$ cat src/rtl/jk_cnt_pkg.sv
// jk_cnt_pkg
// Shared definitions for the JK-cell modulo counter:
//   - jk_cmd_e : JK command encodings, packed as {J,K}
//   - JK_DEF_WIDTH / JK_DEF_MODULUS : default counter geometry (BCD digit)
//   - jk_load_cmd() : excitation that forces a cell to a given bit value
package jk_cnt_pkg;

  typedef enum logic [1:0] {
    JK_HOLD = 2'b00,
    JK_CLR  = 2'b01,
    JK_SET  = 2'b10,
    JK_TGL  = 2'b11
  } jk_cmd_e;

  localparam int JK_DEF_WIDTH   = 4;
  localparam int JK_DEF_MODULUS = 10;

  // J=b, K=~b : the cell takes the value b on the next active edge.
  function automatic jk_cmd_e jk_load_cmd(input logic b);
    return b ? JK_SET : JK_CLR;
  endfunction

endpackage

$ cat src/rtl/jk_cell.sv
// jk_cell
// Single JK flip-flop, falling-edge clocked, asynchronous active-low reset.
// Ports:
//   clk   : clock, state changes on the falling edge
//   reset : asynchronous, active-low; forces q=0 / qb=1
//   j, k  : JK excitation (00 hold, 01 clear, 10 set, 11 toggle)
//   q, qb : true and complementary outputs, qb is always ~q
module jk_cell
  import jk_cnt_pkg::*;
(
  input  logic clk,
  input  logic reset,
  input  logic j,
  input  logic k,
  output logic q,
  output logic qb
);

  logic q_reg;

  always_ff @(negedge clk or negedge reset) begin
    if (!reset) begin
      q_reg <= 1'b0;
    end else begin
      case (jk_cmd_e'({j, k}))
        JK_HOLD: q_reg <= q_reg;
        JK_CLR:  q_reg <= 1'b0;
        JK_SET:  q_reg <= 1'b1;
        JK_TGL:  q_reg <= ~q_reg;
      endcase
    end
  end

  assign q  = q_reg;
  assign qb = ~q_reg;

endmodule

$ cat src/rtl/jk_mod_counter.sv
// jk_mod_counter
// Synchronous modulo-MODULUS counter built from WIDTH jk_cell instances.
// A purely combinational excitation block computes each cell's J/K pair;
// every flip-flop lives inside the cells.
// Parameters:
//   WIDTH   : number of JK cells / count bits
//   MODULUS : count range 0..MODULUS-1, 2 <= MODULUS <= 2**WIDTH
// Ports:
//   clk   : clock, all state changes on the falling edge
//   reset : asynchronous, active-low clear
//   en    : count enable
//   load  : parallel load strobe (wins over en)
//   din   : parallel load value, values >= MODULUS load as 0
//   dir   : 1=up, 0=down (only with JK_CNT_UPDOWN_EN defined)
//   q/qb  : count and its complement (from the cells' qb outputs)
//   tc    : terminal count, combinational, for cascading
// Optional feature macro: JK_CNT_UPDOWN_EN (adds dir and down counting).
module jk_mod_counter
  import jk_cnt_pkg::*;
#(
  parameter int WIDTH   = JK_DEF_WIDTH,
  parameter int MODULUS = JK_DEF_MODULUS
) (
  input  logic             clk,
  input  logic             reset,
  input  logic             en,
  input  logic             load,
  input  logic [WIDTH-1:0] din,
`ifdef JK_CNT_UPDOWN_EN
  input  logic             dir,
`endif
  output logic [WIDTH-1:0] q,
  output logic [WIDTH-1:0] qb,
  output logic             tc
);

  if (MODULUS < 2 || longint'(MODULUS) > (longint'(1) << WIDTH)) begin : g_bad_modulus
    $error("jk_mod_counter: MODULUS out of range for WIDTH");
  end

  // One extra bit so MODULUS == 2**WIDTH still compares correctly.
  localparam logic [WIDTH:0]   MOD_EXT = (WIDTH+1)'(MODULUS);
  localparam logic [WIDTH-1:0] TOP     = WIDTH'(MODULUS - 1);

  logic [WIDTH-1:0] din_c;
  logic             at_top;
  logic             out_of_range;
  logic [WIDTH:0]   up_carry;

  // Out-of-range loads clamp to zero so no illegal count is ever entered.
  assign din_c        = ({1'b0, din} < MOD_EXT) ? din : '0;
  assign at_top       = (q == TOP);
  assign out_of_range = ({1'b0, q} >= MOD_EXT);

  // up_carry[i] = &q[i-1:0]; bit 0 always toggles when counting up.
  assign up_carry[0] = 1'b1;

`ifdef JK_CNT_UPDOWN_EN
  logic           at_zero;
  logic [WIDTH:0] dn_borrow;

  assign at_zero      = (q == '0);
  assign dn_borrow[0] = 1'b1;
`endif

  for (genvar gi = 0; gi < WIDTH; gi++) begin : g_bit
    jk_cmd_e cmd;

    assign up_carry[gi+1] = up_carry[gi] & q[gi];
`ifdef JK_CNT_UPDOWN_EN
    assign dn_borrow[gi+1] = dn_borrow[gi] & ~q[gi];
`endif

    always_comb begin
      cmd = JK_HOLD;
      if (load) begin
        cmd = jk_load_cmd(din_c[gi]);
      end else if (en) begin
`ifdef JK_CNT_UPDOWN_EN
        if (!dir) begin
          // Down: 0 reloads MODULUS-1; an illegal value recovers to 0.
          if (out_of_range)
            cmd = JK_CLR;
          else if (at_zero)
            cmd = jk_load_cmd(TOP[gi]);
          else
            cmd = dn_borrow[gi] ? JK_TGL : JK_HOLD;
        end else
`endif
        begin
          // Up: the top value and any illegal value both wrap to 0.
          if (at_top || out_of_range)
            cmd = JK_CLR;
          else
            cmd = up_carry[gi] ? JK_TGL : JK_HOLD;
        end
      end
    end

    jk_cell u_cell (
      .clk   (clk),
      .reset (reset),
      .j     (cmd[1]),
      .k     (cmd[0]),
      .q     (q[gi]),
      .qb    (qb[gi])
    );
  end

  // Gated with reset so tc is low while held in reset (q=0 would otherwise
  // look like a down-count terminal).
`ifdef JK_CNT_UPDOWN_EN
  assign tc = reset & en & (dir ? at_top : at_zero);
`else
  assign tc = reset & en & at_top;
`endif

endmodule

$ cat config.mk
export PLATFORM = asap7
export DESIGN_NAME = jk_mod_counter
export DESIGN_NICKNAME = d
export VERILOG_FILES = /design/src/rtl/jk_cnt_pkg.sv /design/src/rtl/jk_cell.sv /design/src/rtl/jk_mod_counter.sv
export SDC_FILE = /design/constraint.sdc
export NUM_CORES = 1
export LEC_CHECK = 0
export ABC_AREA = 1
export BUFFER_PORTS_ARGS = -buffer_cell BUFx2_ASAP7_75t_R
export CORE_AREA = 1.5 1.5 5.6 5.8
export CORNER = BC
export CTS_CLUSTER_SIZE = 25
export DETAILED_ROUTE_END_ITERATION = 8
export DIE_AREA = 0 0 7.1 7.3
export GPL_ROUTABILITY_DRIVEN = 0
export PLACE_DENSITY = 0.7
export REMOVE_ABC_BUFFERS = 1
export SLEW_MARGIN = 20
export SYNTH_ARGS = -nofsm -noshare
export SYNTH_HDL_FRONTEND = slang
export SYNTH_SLANG_ARGS = --single-unit
$ cat constraint.sdc
# times in ps, capacitances in fF
create_clock -name clk -period 150 [get_ports clk]
set_input_delay 15 -clock clk [delete_from_list [all_inputs] [get_ports clk]]
set_output_delay 15 -clock clk [all_outputs]
set_load 5 [all_outputs]
==> results of run 1 <==
-- stage by stage --
stage / TNS (ps) / util / area [µm²] / setup slack, ps
floorplan: -324.2 / - / 6.269 / -79.48
global placement: -416.3 / 0.6204 / 10.18 / -41.58
detailed placement: -422.9 / 0.6204 / 10.18 / -42.26
CTS: -564.8 / 0.7369 / 12.09 / -73.53
global route: -647.7 / 0.7529 / 12.35 / -81.95
finish: -595.3 / 0.7529 / 12.35 / -77.94
-- placed cells by master, fill, tap and decap left out --
cell                     netlist  routed
AND3x1_ASAP7_75t_R             4       4
AND4x2_ASAP7_75t_R             1       1
AOI211x1_ASAP7_75t_R           2       2
AOI21x1_ASAP7_75t_R            9       9
AOI22x1_ASAP7_75t_R            1       1
BUFx2_ASAP7_75t_R              8      12
BUFx3_ASAP7_75t_R              0      19
BUFx4f_ASAP7_75t_R             0       2
BUFx6f_ASAP7_75t_R             3      15
DFFASRHQNx1_ASAP7_75t_R        4       4
INVx1_ASAP7_75t_R              7      10
INVx11_ASAP7_75t_R             1       1
INVx2_ASAP7_75t_R              1       1
INVx8_ASAP7_75t_R              1       1
NAND2x1_ASAP7_75t_R            1       1
NAND2x2_ASAP7_75t_R            2       2
NAND3x1_ASAP7_75t_R            1       1
NOR2x1_ASAP7_75t_R             4       2
NOR2x2_ASAP7_75t_R             1       3
NOR3x1_ASAP7_75t_R             1       1
OAI21x1_ASAP7_75t_R            5       5
OR2x2_ASAP7_75t_R              1       1
TIEHIx1_ASAP7_75t_R            1       4
-- cells by family after synthesis --
family,share of synthesized area
compound gates,0.2974
buf+inv,0.2403
flops,0.2118
other cells,0.006110
simple gates,0.2444
-- worst max-delay path by stage --
stage	start	to	slack, ps	cells after the start
floorplan	g_bit[2].u_cell.q	tc	-79	2
global placement	g_bit[1].u_cell.q	tc	-42	3
detailed placement	g_bit[1].u_cell.q	tc	-42	3
CTS	g_bit[1].u_cell.q	tc	-74	3
global route	g_bit[1].u_cell.q	tc	-82	3
finish	g_bit[1].u_cell.q	tc	-78	3
-- what timing repair did --
action,4_1_cts,5_1_grt
gates resized for setup,35,9
cloned,0,0
endpoints found under the setup margin,13,13
pin swaps,4,7
endpoints found under the hold margin,0,0
setup buffers,7,7
-- worst reg2reg max path: stages (launching register included) --
cell                     delay, ps
DFFASRHQNx1_ASAP7_75t_R         38
BUFx3_ASAP7_75t_R               19
INVx8_ASAP7_75t_R                7
BUFx6f_ASAP7_75t_R              12
BUFx6f_ASAP7_75t_R              12
OAI21x1_ASAP7_75t_R             22
BUFx3_ASAP7_75t_R               20
AOI21x1_ASAP7_75t_R              8
OAI21x1_ASAP7_75t_R             11
-- where the power goes --
part           leakage (nW)   total, W  switching [W]  internal, W
Clock                 0.196  0.0000585      0.0000261    0.0000324
Sequential            0.458  0.0000505     0.00000465    0.0000459
Combinational          7.09   0.000260       0.000132     0.000128
-- routing by layer --
layer | vias up | part of all wire
M1 | 265 | -
M6 | 0 | 0
M2 | 335 | 0.34
M3 | 31 | 0.56
M5 | 0 | 0.022
M7 | - | 0
M4 | 5 | 0.073
-- final cells by class --
type / instances / area, µm²
clock inverter: 4 / 0.1750
multi-input combinational: 33 / 3.995
clock buffer: 3 / 0.2187
fill: 81 / 4.053
tie: 4 / 0.1750
tap: 30 / 0.8748
inverter: 9 / 0.6561
timing repair buffer: 45 / 4.739
sequential: 4 / 1.516
==> results.sh, run 1 <==
export IMPL_status="finished, violations left"
export IMPL_failing_checks="setup timing"
export IMPL_whs_ps=54.07
export IMPL_crit_reg2reg_capture="g_bit[3].u_cell.q"
export IMPL_worstReg2RegStart="g_bit[0].u_cell.q"
export IMPL_setup_viol_count_final=13
export IMPL_crit_path_max_fanout=2
export IMPL_worst_setup_path_type="reg -> out"
export IMPL_final_setup_skew_ps=1.575
export IMPL_vias=636
export IMPL_track_usage=0.04405
export IMPL_clkSlewWorstSetupHoldPaths_ps=6
export IMPL_drt_initial_drc_count=19
export IMPL_synthFlopType="DFFASRHQNx1_ASAP7_75t_R"
export IMPL_tritoncts_clock_tree="done"
export IMPL_r2r_setup_slack_ps=-15
export IMPL_antennaDiodeCount=0
export IMPL_hold_viol=0
export IMPL_first_pass_iters=2
export IMPL_synth_top_cells_by_area="DFFASRHQNx1_ASAP7_75t_R, AOI21x1_ASAP7_75t_R, BUFx2_ASAP7_75t_R"
export IMPL_postCtsHoldBufs=0
export IMPL_fp_dieH_um=7.300
export IMPL_synth_area_um2=7.159
export IMPL_cell_class_contributing_the_biggest_share_of_worst_path_delay="simple AND/OR/NAND/NOR gates"
export IMPL_synth_top_area_frac=0.2118
export IMPL_stdcell_count=132
export IMPL_detail_route_wl_per_cell_um=1.348
export IMPL_postSynth_asyncResetShare=1.000
export IMPL_synth_most_common_cell="AOI21x1_ASAP7_75t_R"
export IMPL_synthDistinctLibCells=21
export IMPL_busiest_layer="M3"
export IMPL_startpoint_type="register"
export IMPL_globalRoutem2Util=0.07389
export IMPL_globalRoute_totalOverflow=0
export IMPL_die_w_um=7.100
export IMPL_wl_m2_um=61
export IMPL_dp_cells=117
export IMPL_detailed_place_hpwl_um=131.8
export IMPL_die_area_um2=51.83
export IMPL_core_area_um2=16.40
export IMPL_power_per_cell_area_mw_per_mm2=29860
export IMPL_cell_leakage_power_nw=7.741
export IMPL_synth_area_leader_cell="DFFASRHQNx1_ASAP7_75t_R"
export IMPL_yosys_synthesis_warning_count=1
export IMPL_fp_row_count=15
export IMPL_clk_insertion_delay_late_ps=31
export IMPL_clock_root_buffer="BUFx2_ASAP7_75t_R"
export IMPL_floorplan_initialDensity=0.4365
export IMPL_final_max_slew_violation_count=0
export IMPL_flip_flop_and_latch_count_after_synthesis=4
export IMPL_maxCapViolations=0
export IMPL_critical_path_required_ps=135
export IMPL_wl_m4_um=13
export IMPL_use_m4=0.02595
export IMPL_groute_layer_m3_usage=0.1009
export IMPL_cpMaxStageDelayCell="DFFASRHQNx1_ASAP7_75t_R"
export IMPL_largest_register_ff_count=4
export IMPL_htree_levels=1
export IMPL_post_synthesis_cells=59
export IMPL_remaining_drc_errors=0
export IMPL_maximum_number_of_pins_on_one_net_before_global_route_repair=9
export IMPL_ff2ff_path_depth=8
export IMPL_drive_gt1_frac=0.5686
export IMPL_ioPinCount=17
export IMPL_first_pass_grt_wire_length_um=286
export IMPL_crit_chain="AND4x2 -> AND3x1 -> BUFx3"
export IMPL_cts_buffers_inserted=3
export IMPL_max_vdd_ir_drop_mv=7.080
export IMPL_unrepaired_setup_endpoints_after_global_routing="yes"
export IMPL_postLayoutSetupSlackWorst_ps=-77.94
export IMPL_nNetsFinal=112
export IMPL_worst_path_buf_inv=1
export IMPL_area_growth_syn_to_layout_pct=72.50
export IMPL_power_total_w=0.0003688
export IMPL_synthTopCellsByCount="AOI21x1_ASAP7_75t_R, BUFx2_ASAP7_75t_R, INVx1_ASAP7_75t_R"
export IMPL_worst_slew_margin_rel=0.8649
export IMPL_tightestPinTransition_ps=43.24
export IMPL_first_global_vias=716
export IMPL_postRouteAntennaNets=0
export IMPL_place_port_buffers=16
export IMPL_drt_vias_per_instance=4.818
export IMPL_synth_sequential_area_ratio=0.2118
export IMPL_cts_path_max_buffers=2
export IMPL_critical_path_arrival_ps=213
export IMPL_cts_sinks=4
export IMPL_wirelength_um=178
export IMPL_critPathMaxStageDelay_ps=42
export IMPL_m3_wirelength_um=99
export IMPL_critical_path_endpoint_type="primary output"
export IMPL_holdCritPathClass="in -> async"
export IMPL_syn_area_per_cell_um2=0.1213
Note: power is estimated with default switching activity, not from simulation.
==> run 2, diff against run 1 <==
- ABC_AREA: 1 -> default
- PLACE_DENSITY: 0.7 -> default
==> run 2 against run 1 <==
- the flow still finishes with violations (setup timing)
- count of clock-buffer cells in the layout unchanged
- cell area decreased by 19%
- clock power is 0.9% higher
- critical path type unchanged
- largest cell class unchanged
==> results.sh, run 2 <==
export IMPL_status="finished, violations left"
export IMPL_failing_checks="setup timing"
export IMPL_critical_path_required_ps=135
export IMPL_synth_top_area_frac=0.2694
export IMPL_wirelength_um=144
export IMPL_mostFrequentLayoutCell="BUFx3_ASAP7_75t_R"
export IMPL_place_port_buffers=16
export IMPL_worst_setup_path_type="reg -> out"
export IMPL_detailed_place_hpwl_um=108
export IMPL_die_w_um=7.100
export IMPL_worstReg2RegStart="g_bit[2].u_cell.q"
export IMPL_worst_slew_margin_rel=0.9348
export IMPL_num_fill_cells=93
export IMPL_tritoncts_clock_tree="done"
export IMPL_cts_buffers_inserted=3
export IMPL_crit_path_max_fanout=2
export IMPL_maxCapViolations=0
export IMPL_critical_path_arrival_ps=215
export IMPL_clock_root_buffer="BUFx2_ASAP7_75t_R"
export IMPL_worst_path_buf_inv=2
export IMPL_maximum_number_of_pins_on_one_net_before_global_route_repair=8
export IMPL_synth_area_um2=5.628
export IMPL_cpMaxStageDelayCell="DFFASRHQNx1_ASAP7_75t_R"
export IMPL_yosys_synthesis_warning_count=1
export IMPL_area_growth_syn_to_layout_pct=77.20
export IMPL_crit_path_start="g_bit[3].u_cell.q"
export IMPL_flip_flop_and_latch_count_after_synthesis=4
export IMPL_nNetsFinal=97
export IMPL_drt_initial_drc_count=10
export IMPL_mostFrequentLayoutCells="BUFx3_ASAP7_75t_R, BUFx2_ASAP7_75t_R, BUFx6f_ASAP7_75t_R"
export IMPL_wl_m4_um=12
export IMPL_post_synthesis_cells=50
export IMPL_power_per_cell_area_mw_per_mm2=27300
export IMPL_m3_wirelength_um=67
export IMPL_postCtsHoldBufs=0
export IMPL_drt_vias_per_instance=4.752
export IMPL_setup_viol_count_final=13
export IMPL_drive_gt1_frac=0.5517
export IMPL_synth_most_common_cell="BUFx2_ASAP7_75t_R"
export IMPL_fp_dieH_um=7.300
export IMPL_first_pass_iters=2
export IMPL_synthTopCellsByCount="BUFx2_ASAP7_75t_R, AND3x1_ASAP7_75t_R, INVx1_ASAP7_75t_R"
export IMPL_cell_class_contributing_the_biggest_share_of_worst_path_delay="flip-flops"
export IMPL_crit_chain="INVx1 -> AND4x1 -> AND3x1 -> BUFx3"
export IMPL_whs_ps=53.95
export IMPL_postRouteAntennaNets=0
export IMPL_remaining_drc_errors=0
export IMPL_unrepaired_setup_endpoints_after_global_routing="yes"
export IMPL_critPathMaxStageDelay_ps=41
export IMPL_final_seq_area_um2=1.516
export IMPL_first_global_vias=577
export IMPL_startpoint_type="register"
export IMPL_highest_layer="M5"
export IMPL_vias=556
export IMPL_core_area_um2=16.40
export IMPL_synthFlopType="DFFASRHQNx1_ASAP7_75t_R"
export IMPL_globalRoute_totalOverflow=0
export IMPL_multiInputGateArea_um2=2.785
export IMPL_cell_leakage_power_nw=5.968
export IMPL_hold_viol=0
export IMPL_htree_levels=1
export IMPL_postLayoutSetupSlackWorst_ps=-79.98
export IMPL_first_pass_grt_wire_length_um=231
export IMPL_largest_register_ff_count=4
export IMPL_final_setup_skew_ps=1.858
export IMPL_die_area_um2=51.83
export IMPL_max_vdd_ir_drop_mv=7.333
export IMPL_post_place_ws_ps=-48.93
export IMPL_clk_insertion_delay_late_ps=32
export IMPL_wl_m2_um=56
export IMPL_synth_top_cells_by_area="DFFASRHQNx1_ASAP7_75t_R, AND3x1_ASAP7_75t_R, BUFx2_ASAP7_75t_R"
export IMPL_synthDistinctLibCells=18
export IMPL_final_max_slew_violation_count=0
export IMPL_ioPinCount=17
export IMPL_synth_sequential_area_ratio=0.2694
export IMPL_synth_area_leader_cell="DFFASRHQNx1_ASAP7_75t_R"
export IMPL_detail_route_wl_per_cell_um=1.231
export IMPL_track_usage=0.03498
export IMPL_clkSlewWorstSetupHoldPaths_ps=6
export IMPL_tightestPinTransition_ps=20.86
export IMPL_cts_sinks=4
export IMPL_critical_path_endpoint_type="primary output"
export IMPL_floorplan_initialDensity=0.3431
export IMPL_postSynth_asyncResetShare=1.000
export IMPL_antennaDiodeCount=0
export IMPL_fp_row_count=15
export IMPL_syn_area_per_cell_um2=0.1126
export IMPL_cts_path_max_buffers=2
export IMPL_holdCritPathClass="in -> async"
-- run 2: cell types whose count changed after synthesis, moves of 3 or more --
| cell | previous run | this run |
|---|---|---|
| OR3x1_ASAP7_75t_R | 0 | 4 |
| OAI21x1_ASAP7_75t_R | 5 | 2 |
| AO21x1_ASAP7_75t_R | 0 | 4 |
| AOI21x1_ASAP7_75t_R | 9 | 1 |
| AND3x1_ASAP7_75t_R | 4 | 7 |
-- run 2: worst paths after layout --
kind | endpoint | slack (ps) | cells past startpoint
min in group clk | tc | 73 | 3
min | g_bit[1].u_cell.q | 54 | 1
max reg2reg | g_bit[2].u_cell.q | -23 | 8
max in group asynchronous | g_bit[0].u_cell.q | 85 | 1
max | tc | -80 | 4
min reg2reg | g_bit[3].u_cell.q | 89 | 5
-- run 2: cells by family (layout without fill, tap and decap cells) --
| kind of cell | count (synthesis) | count (layout) | share of synthesized area |
|---|---|---|---|
| AO/OA/AOI/OAI | 10 | 10 | 0.1813 |
| buffers and inverters | 18 | 52 | 0.2280 |
| flip-flops | 4 | 4 | 0.2694 |
| AND/OR/NAND/NOR | 17 | 17 | 0.3135 |
| other | 1 | 4 | 0.007772 |
-- run 2: metal layers --
metal  up-vias  GRT usage
M4           7    0.01460
M6           0          0
M5           0    0.01866
M1         231          -
M7           -          0
M3          36    0.07062
M2         282    0.06681
-- run 2: stage by stage --
| step | total power [W] | utilization | cell area, µm² | TNS (ps) | std cells |
|---|---|---|---|---|---|
| final | 0.0002723 | 0.6080 | 9.973 | -567.3 | 117 |
| after global routing | 0.0002835 | 0.6080 | 9.973 | -620.0 | 117 |
| after CTS | 0.0002492 | 0.5760 | 9.448 | -510.7 | 113 |
| after detailed placement | 0.0001628 | 0.4844 | 7.946 | -366.0 | 100 |
| after global placement | 0.0001625 | 0.4844 | 7.946 | -361.3 | 100 |
| after floorplan | 0.0001196 | - | 4.884 | -375.0 | 43 |
-- run 2: final cells by class --
cell class	count	area share
clock buffers	3	0.02193
clock inverters	4	0.01754
inverters	7	0.03947
multi-input cells	27	0.2792
flip-flops and latches	4	0.1520
well taps	30	0.08772
tie cells	4	0.01754
repair buffers	38	0.3845
-- run 2: repair_timing --
action / 4_1_cts / 5_1_grt
endpoints found under the setup margin: 11 / 13
cloned: 0 / 0
pin swaps: 4 / 2
setup buffers: 8 / 5
gates resized for setup: 23 / 5
-- run 2: power breakdown --
group / internal [W] / leakage, nW / switching [W]
Combinational: 0.0000964 / 5.31 / 0.0000737
Sequential: 0.0000398 / 0.458 / 0.00000335
Clock: 0.0000324 / 0.196 / 0.0000266
Total: 0.000169 / 5.97 / 0.000104
==> run 3, diff against run 2 <==
- CORE_AREA: 1.5 1.5 5.6 5.8 -> 2.5 2.5 6.6 6.8
- DIE_AREA: 0 0 7.1 7.3 -> 0 0 9.1 9.3
==> run 3 against run 2 <==
- the flow still finishes with violations (setup timing)
- total power fell by 6.5%
- routed wire length grew 4.9%
- die area increased by 63%
- cell area is 2.0% lower
- core utilization shrank 1.2 points
- flip-flop and latch count unchanged
- clock skew shrank 0.093 ps
- hold slack worse by 0.55 ps
- clock power rose by 1%
- combinational power decreased by 11%
- critical path type unchanged
- sequential share of layout area up 0.32 points
- count of clock-buffer cells in the layout did not move
- critical endpoint unchanged
==> results.sh, run 3 (same netlist as run 2, synthesis figures left out) <==
export IMPL_cts_buffers_inserted=3
export IMPL_worst_path_stages=4
export IMPL_failing_checks="setup timing"
export IMPL_wirelength_um=151
export IMPL_first_global_vias=579
export IMPL_detailed_place_hpwl_um=121.6
export IMPL_dp_cells=99
export IMPL_fp_row_count=15
export IMPL_maxCapViolations=0
export IMPL_vias=537
export IMPL_fp_dieH_um=9.300
export IMPL_worstReg2RegStart="g_bit[1].u_cell.q"
export IMPL_htree_levels=1
export IMPL_postLayoutSetupSlackWorst_ps=-82.42
export IMPL_mostFrequentLayoutCell="BUFx3_ASAP7_75t_R"
export IMPL_worst_slew_margin_rel=0.9348
export IMPL_crit_path_start="g_bit[3].u_cell.q"
export IMPL_die_area_um2=84.63
export IMPL_largest_register_ff_count=4
export IMPL_area_growth_syn_to_layout_pct=73.57
export IMPL_cts_path_max_buffers=2
export IMPL_stdcell_count=114
export IMPL_floorplan_initialDensity=0.3431
export IMPL_core_area_um2=16.40
export IMPL_die_w_um=9.100
export IMPL_crit_chain="INVx1 -> AND4x1 -> AND3x1 -> BUFx3"
export IMPL_critPathMaxStageDelay_ps=41
export IMPL_unrepaired_setup_endpoints_after_global_routing="yes"
export IMPL_r2r_setup_slack_ps=-15
export IMPL_holdCritPathClass="in -> async"
export IMPL_finalCoreUtilization=0.5956
export IMPL_first_pass_grt_wire_length_um=252
export IMPL_drive_gt1_frac=0.5476
export IMPL_ff2ff_path_depth=7
export IMPL_max_vdd_ir_drop_mv=6.526
export IMPL_nNetsFinal=94
export IMPL_crit_reg2reg_capture="g_bit[2].u_cell.q"
export IMPL_hold_viol=0
export IMPL_tritoncts_clock_tree="done"
export IMPL_worst_path_buf_inv=2
export IMPL_tightestPinTransition_ps=20.85
export IMPL_final_max_slew_violation_count=0
export IMPL_detail_route_wl_per_cell_um=1.325
export IMPL_drt_vias_per_instance=4.711
export IMPL_maximum_number_of_pins_on_one_net_before_global_route_repair=6
export IMPL_place_port_buffers=16
export IMPL_clk_insertion_delay_late_ps=32
export IMPL_finalSetupTns_ps=-549.5
export IMPL_crit_path_max_fanout=2
export IMPL_placement_cell_area_um2=7.859
export IMPL_postRouteAntennaNets=0
export IMPL_status="finished, violations left"
export IMPL_critical_path_endpoint_type="primary output"
export IMPL_power_total_w=0.0002545
export IMPL_worst_setup_path_type="reg -> out"
export IMPL_setup_viol_count_final=13
export IMPL_postCtsHoldBufs=0
export IMPL_cpMaxStageDelayCell="DFFASRHQNx1_ASAP7_75t_R"
export IMPL_power_per_cell_area_mw_per_mm2=26050
export IMPL_crit_path_end="tc"
export IMPL_remaining_drc_errors=0
export IMPL_antennaDiodeCount=0
export IMPL_globalRoute_totalOverflow=0
export IMPL_ioPinCount=17
export IMPL_clock_root_buffer="BUFx2_ASAP7_75t_R"
export IMPL_critical_path_required_ps=135
export IMPL_cell_leakage_power_nw=6.022
export IMPL_startpoint_type="register"
export IMPL_post_route_cell_area_um2=9.769
export IMPL_track_usage=0.02288
export IMPL_drt_initial_drc_count=4
export IMPL_final_setup_skew_ps=1.765
export IMPL_cell_class_contributing_the_biggest_share_of_worst_path_delay="flip-flops"
export IMPL_mostFrequentLayoutCells="BUFx3_ASAP7_75t_R, BUFx6f_ASAP7_75t_R, BUFx2_ASAP7_75t_R"
export IMPL_critical_path_arrival_ps=217
export IMPL_first_pass_iters=3
export IMPL_cts_sinks=4
export IMPL_clkSlewWorstSetupHoldPaths_ps=6
[run 3: cell types whose count changed in the layout (fill, tap and decap cells not counted), sizes merged]
cell	change
BUF	-3
[run 3: metrics by stage]
stage,setup slack [ps],hold WS [ps]
global route,-84.33,52.49
detailed placement,-51.44,76.20
CTS,-80.33,54.04
finish,-82.42,53.40
floorplan,-99.59,49.00
global placement,-50.49,75.87
[run 3: report_power, final]
group	switching, W	internal [W]	leakage, nW
combinational	0.0000706	0.0000809	5.37
clock	0.0000272	0.0000324	0.196
sequential	0.00000347	0.0000398	0.458
[run 3: final cells by class]
cell class	instances	area [µm²]
Multi-Input combinational cell	27	2.785
Fill cell	91	6.634
Clock inverter	4	0.1750
Inverter	7	0.4228
Tap cell	30	0.8748
Clock buffer	3	0.2187
Timing Repair Buffer	35	3.601
Sequential cell	4	1.516
Tie cell	4	0.1750
[run 3: routing by layer]
| layer | up-vias | routed length (µm) | part of all wire | GRT usage |
|---|---|---|---|---|
| M7 | - | 0 | 0 | 0 |
| M6 | 0 | 0 | 0 | 0 |
| M5 | 0 | 4 | 0.026 | 0.01099 |
| M4 | 4 | 30 | 0.20 | 0.01340 |
| M3 | 43 | 67 | 0.44 | 0.04255 |
| M2 | 265 | 48 | 0.32 | 0.04520 |
| M1 | 225 | - | - | - |
[run 3: how the worst min path moves through the flow]
stage,startpoint,endpoint,slack (ps),cells past startpoint
after floorplan,reset,tc,49,1
after global placement,g_bit[3].u_cell.q,g_bit[3].u_cell.q,76,4
after detailed placement,reset,tc,76,3
after CTS,reset,g_bit[0].u_cell.q,54,1
after global routing,reset,g_bit[0].u_cell.q,52,1
final,reset,g_bit[3].u_cell.q,53,1
[run 3: worst register-to-register path, delay by kind of cell (launching register included)]
kind / cells / stage delay [ps]
buffers and inverters: 3 / 45
flip-flops: 1 / 42
AO/OA/AOI/OAI: 1 / 16
AND/OR/NAND/NOR: 3 / 47
[run 3: repair_timing]
item                       in CTS  in global routing
setup endpoints to repair      11                 13
pin swaps                       8                  4
resized for setup              32                  4
setup buffers                   9                  3
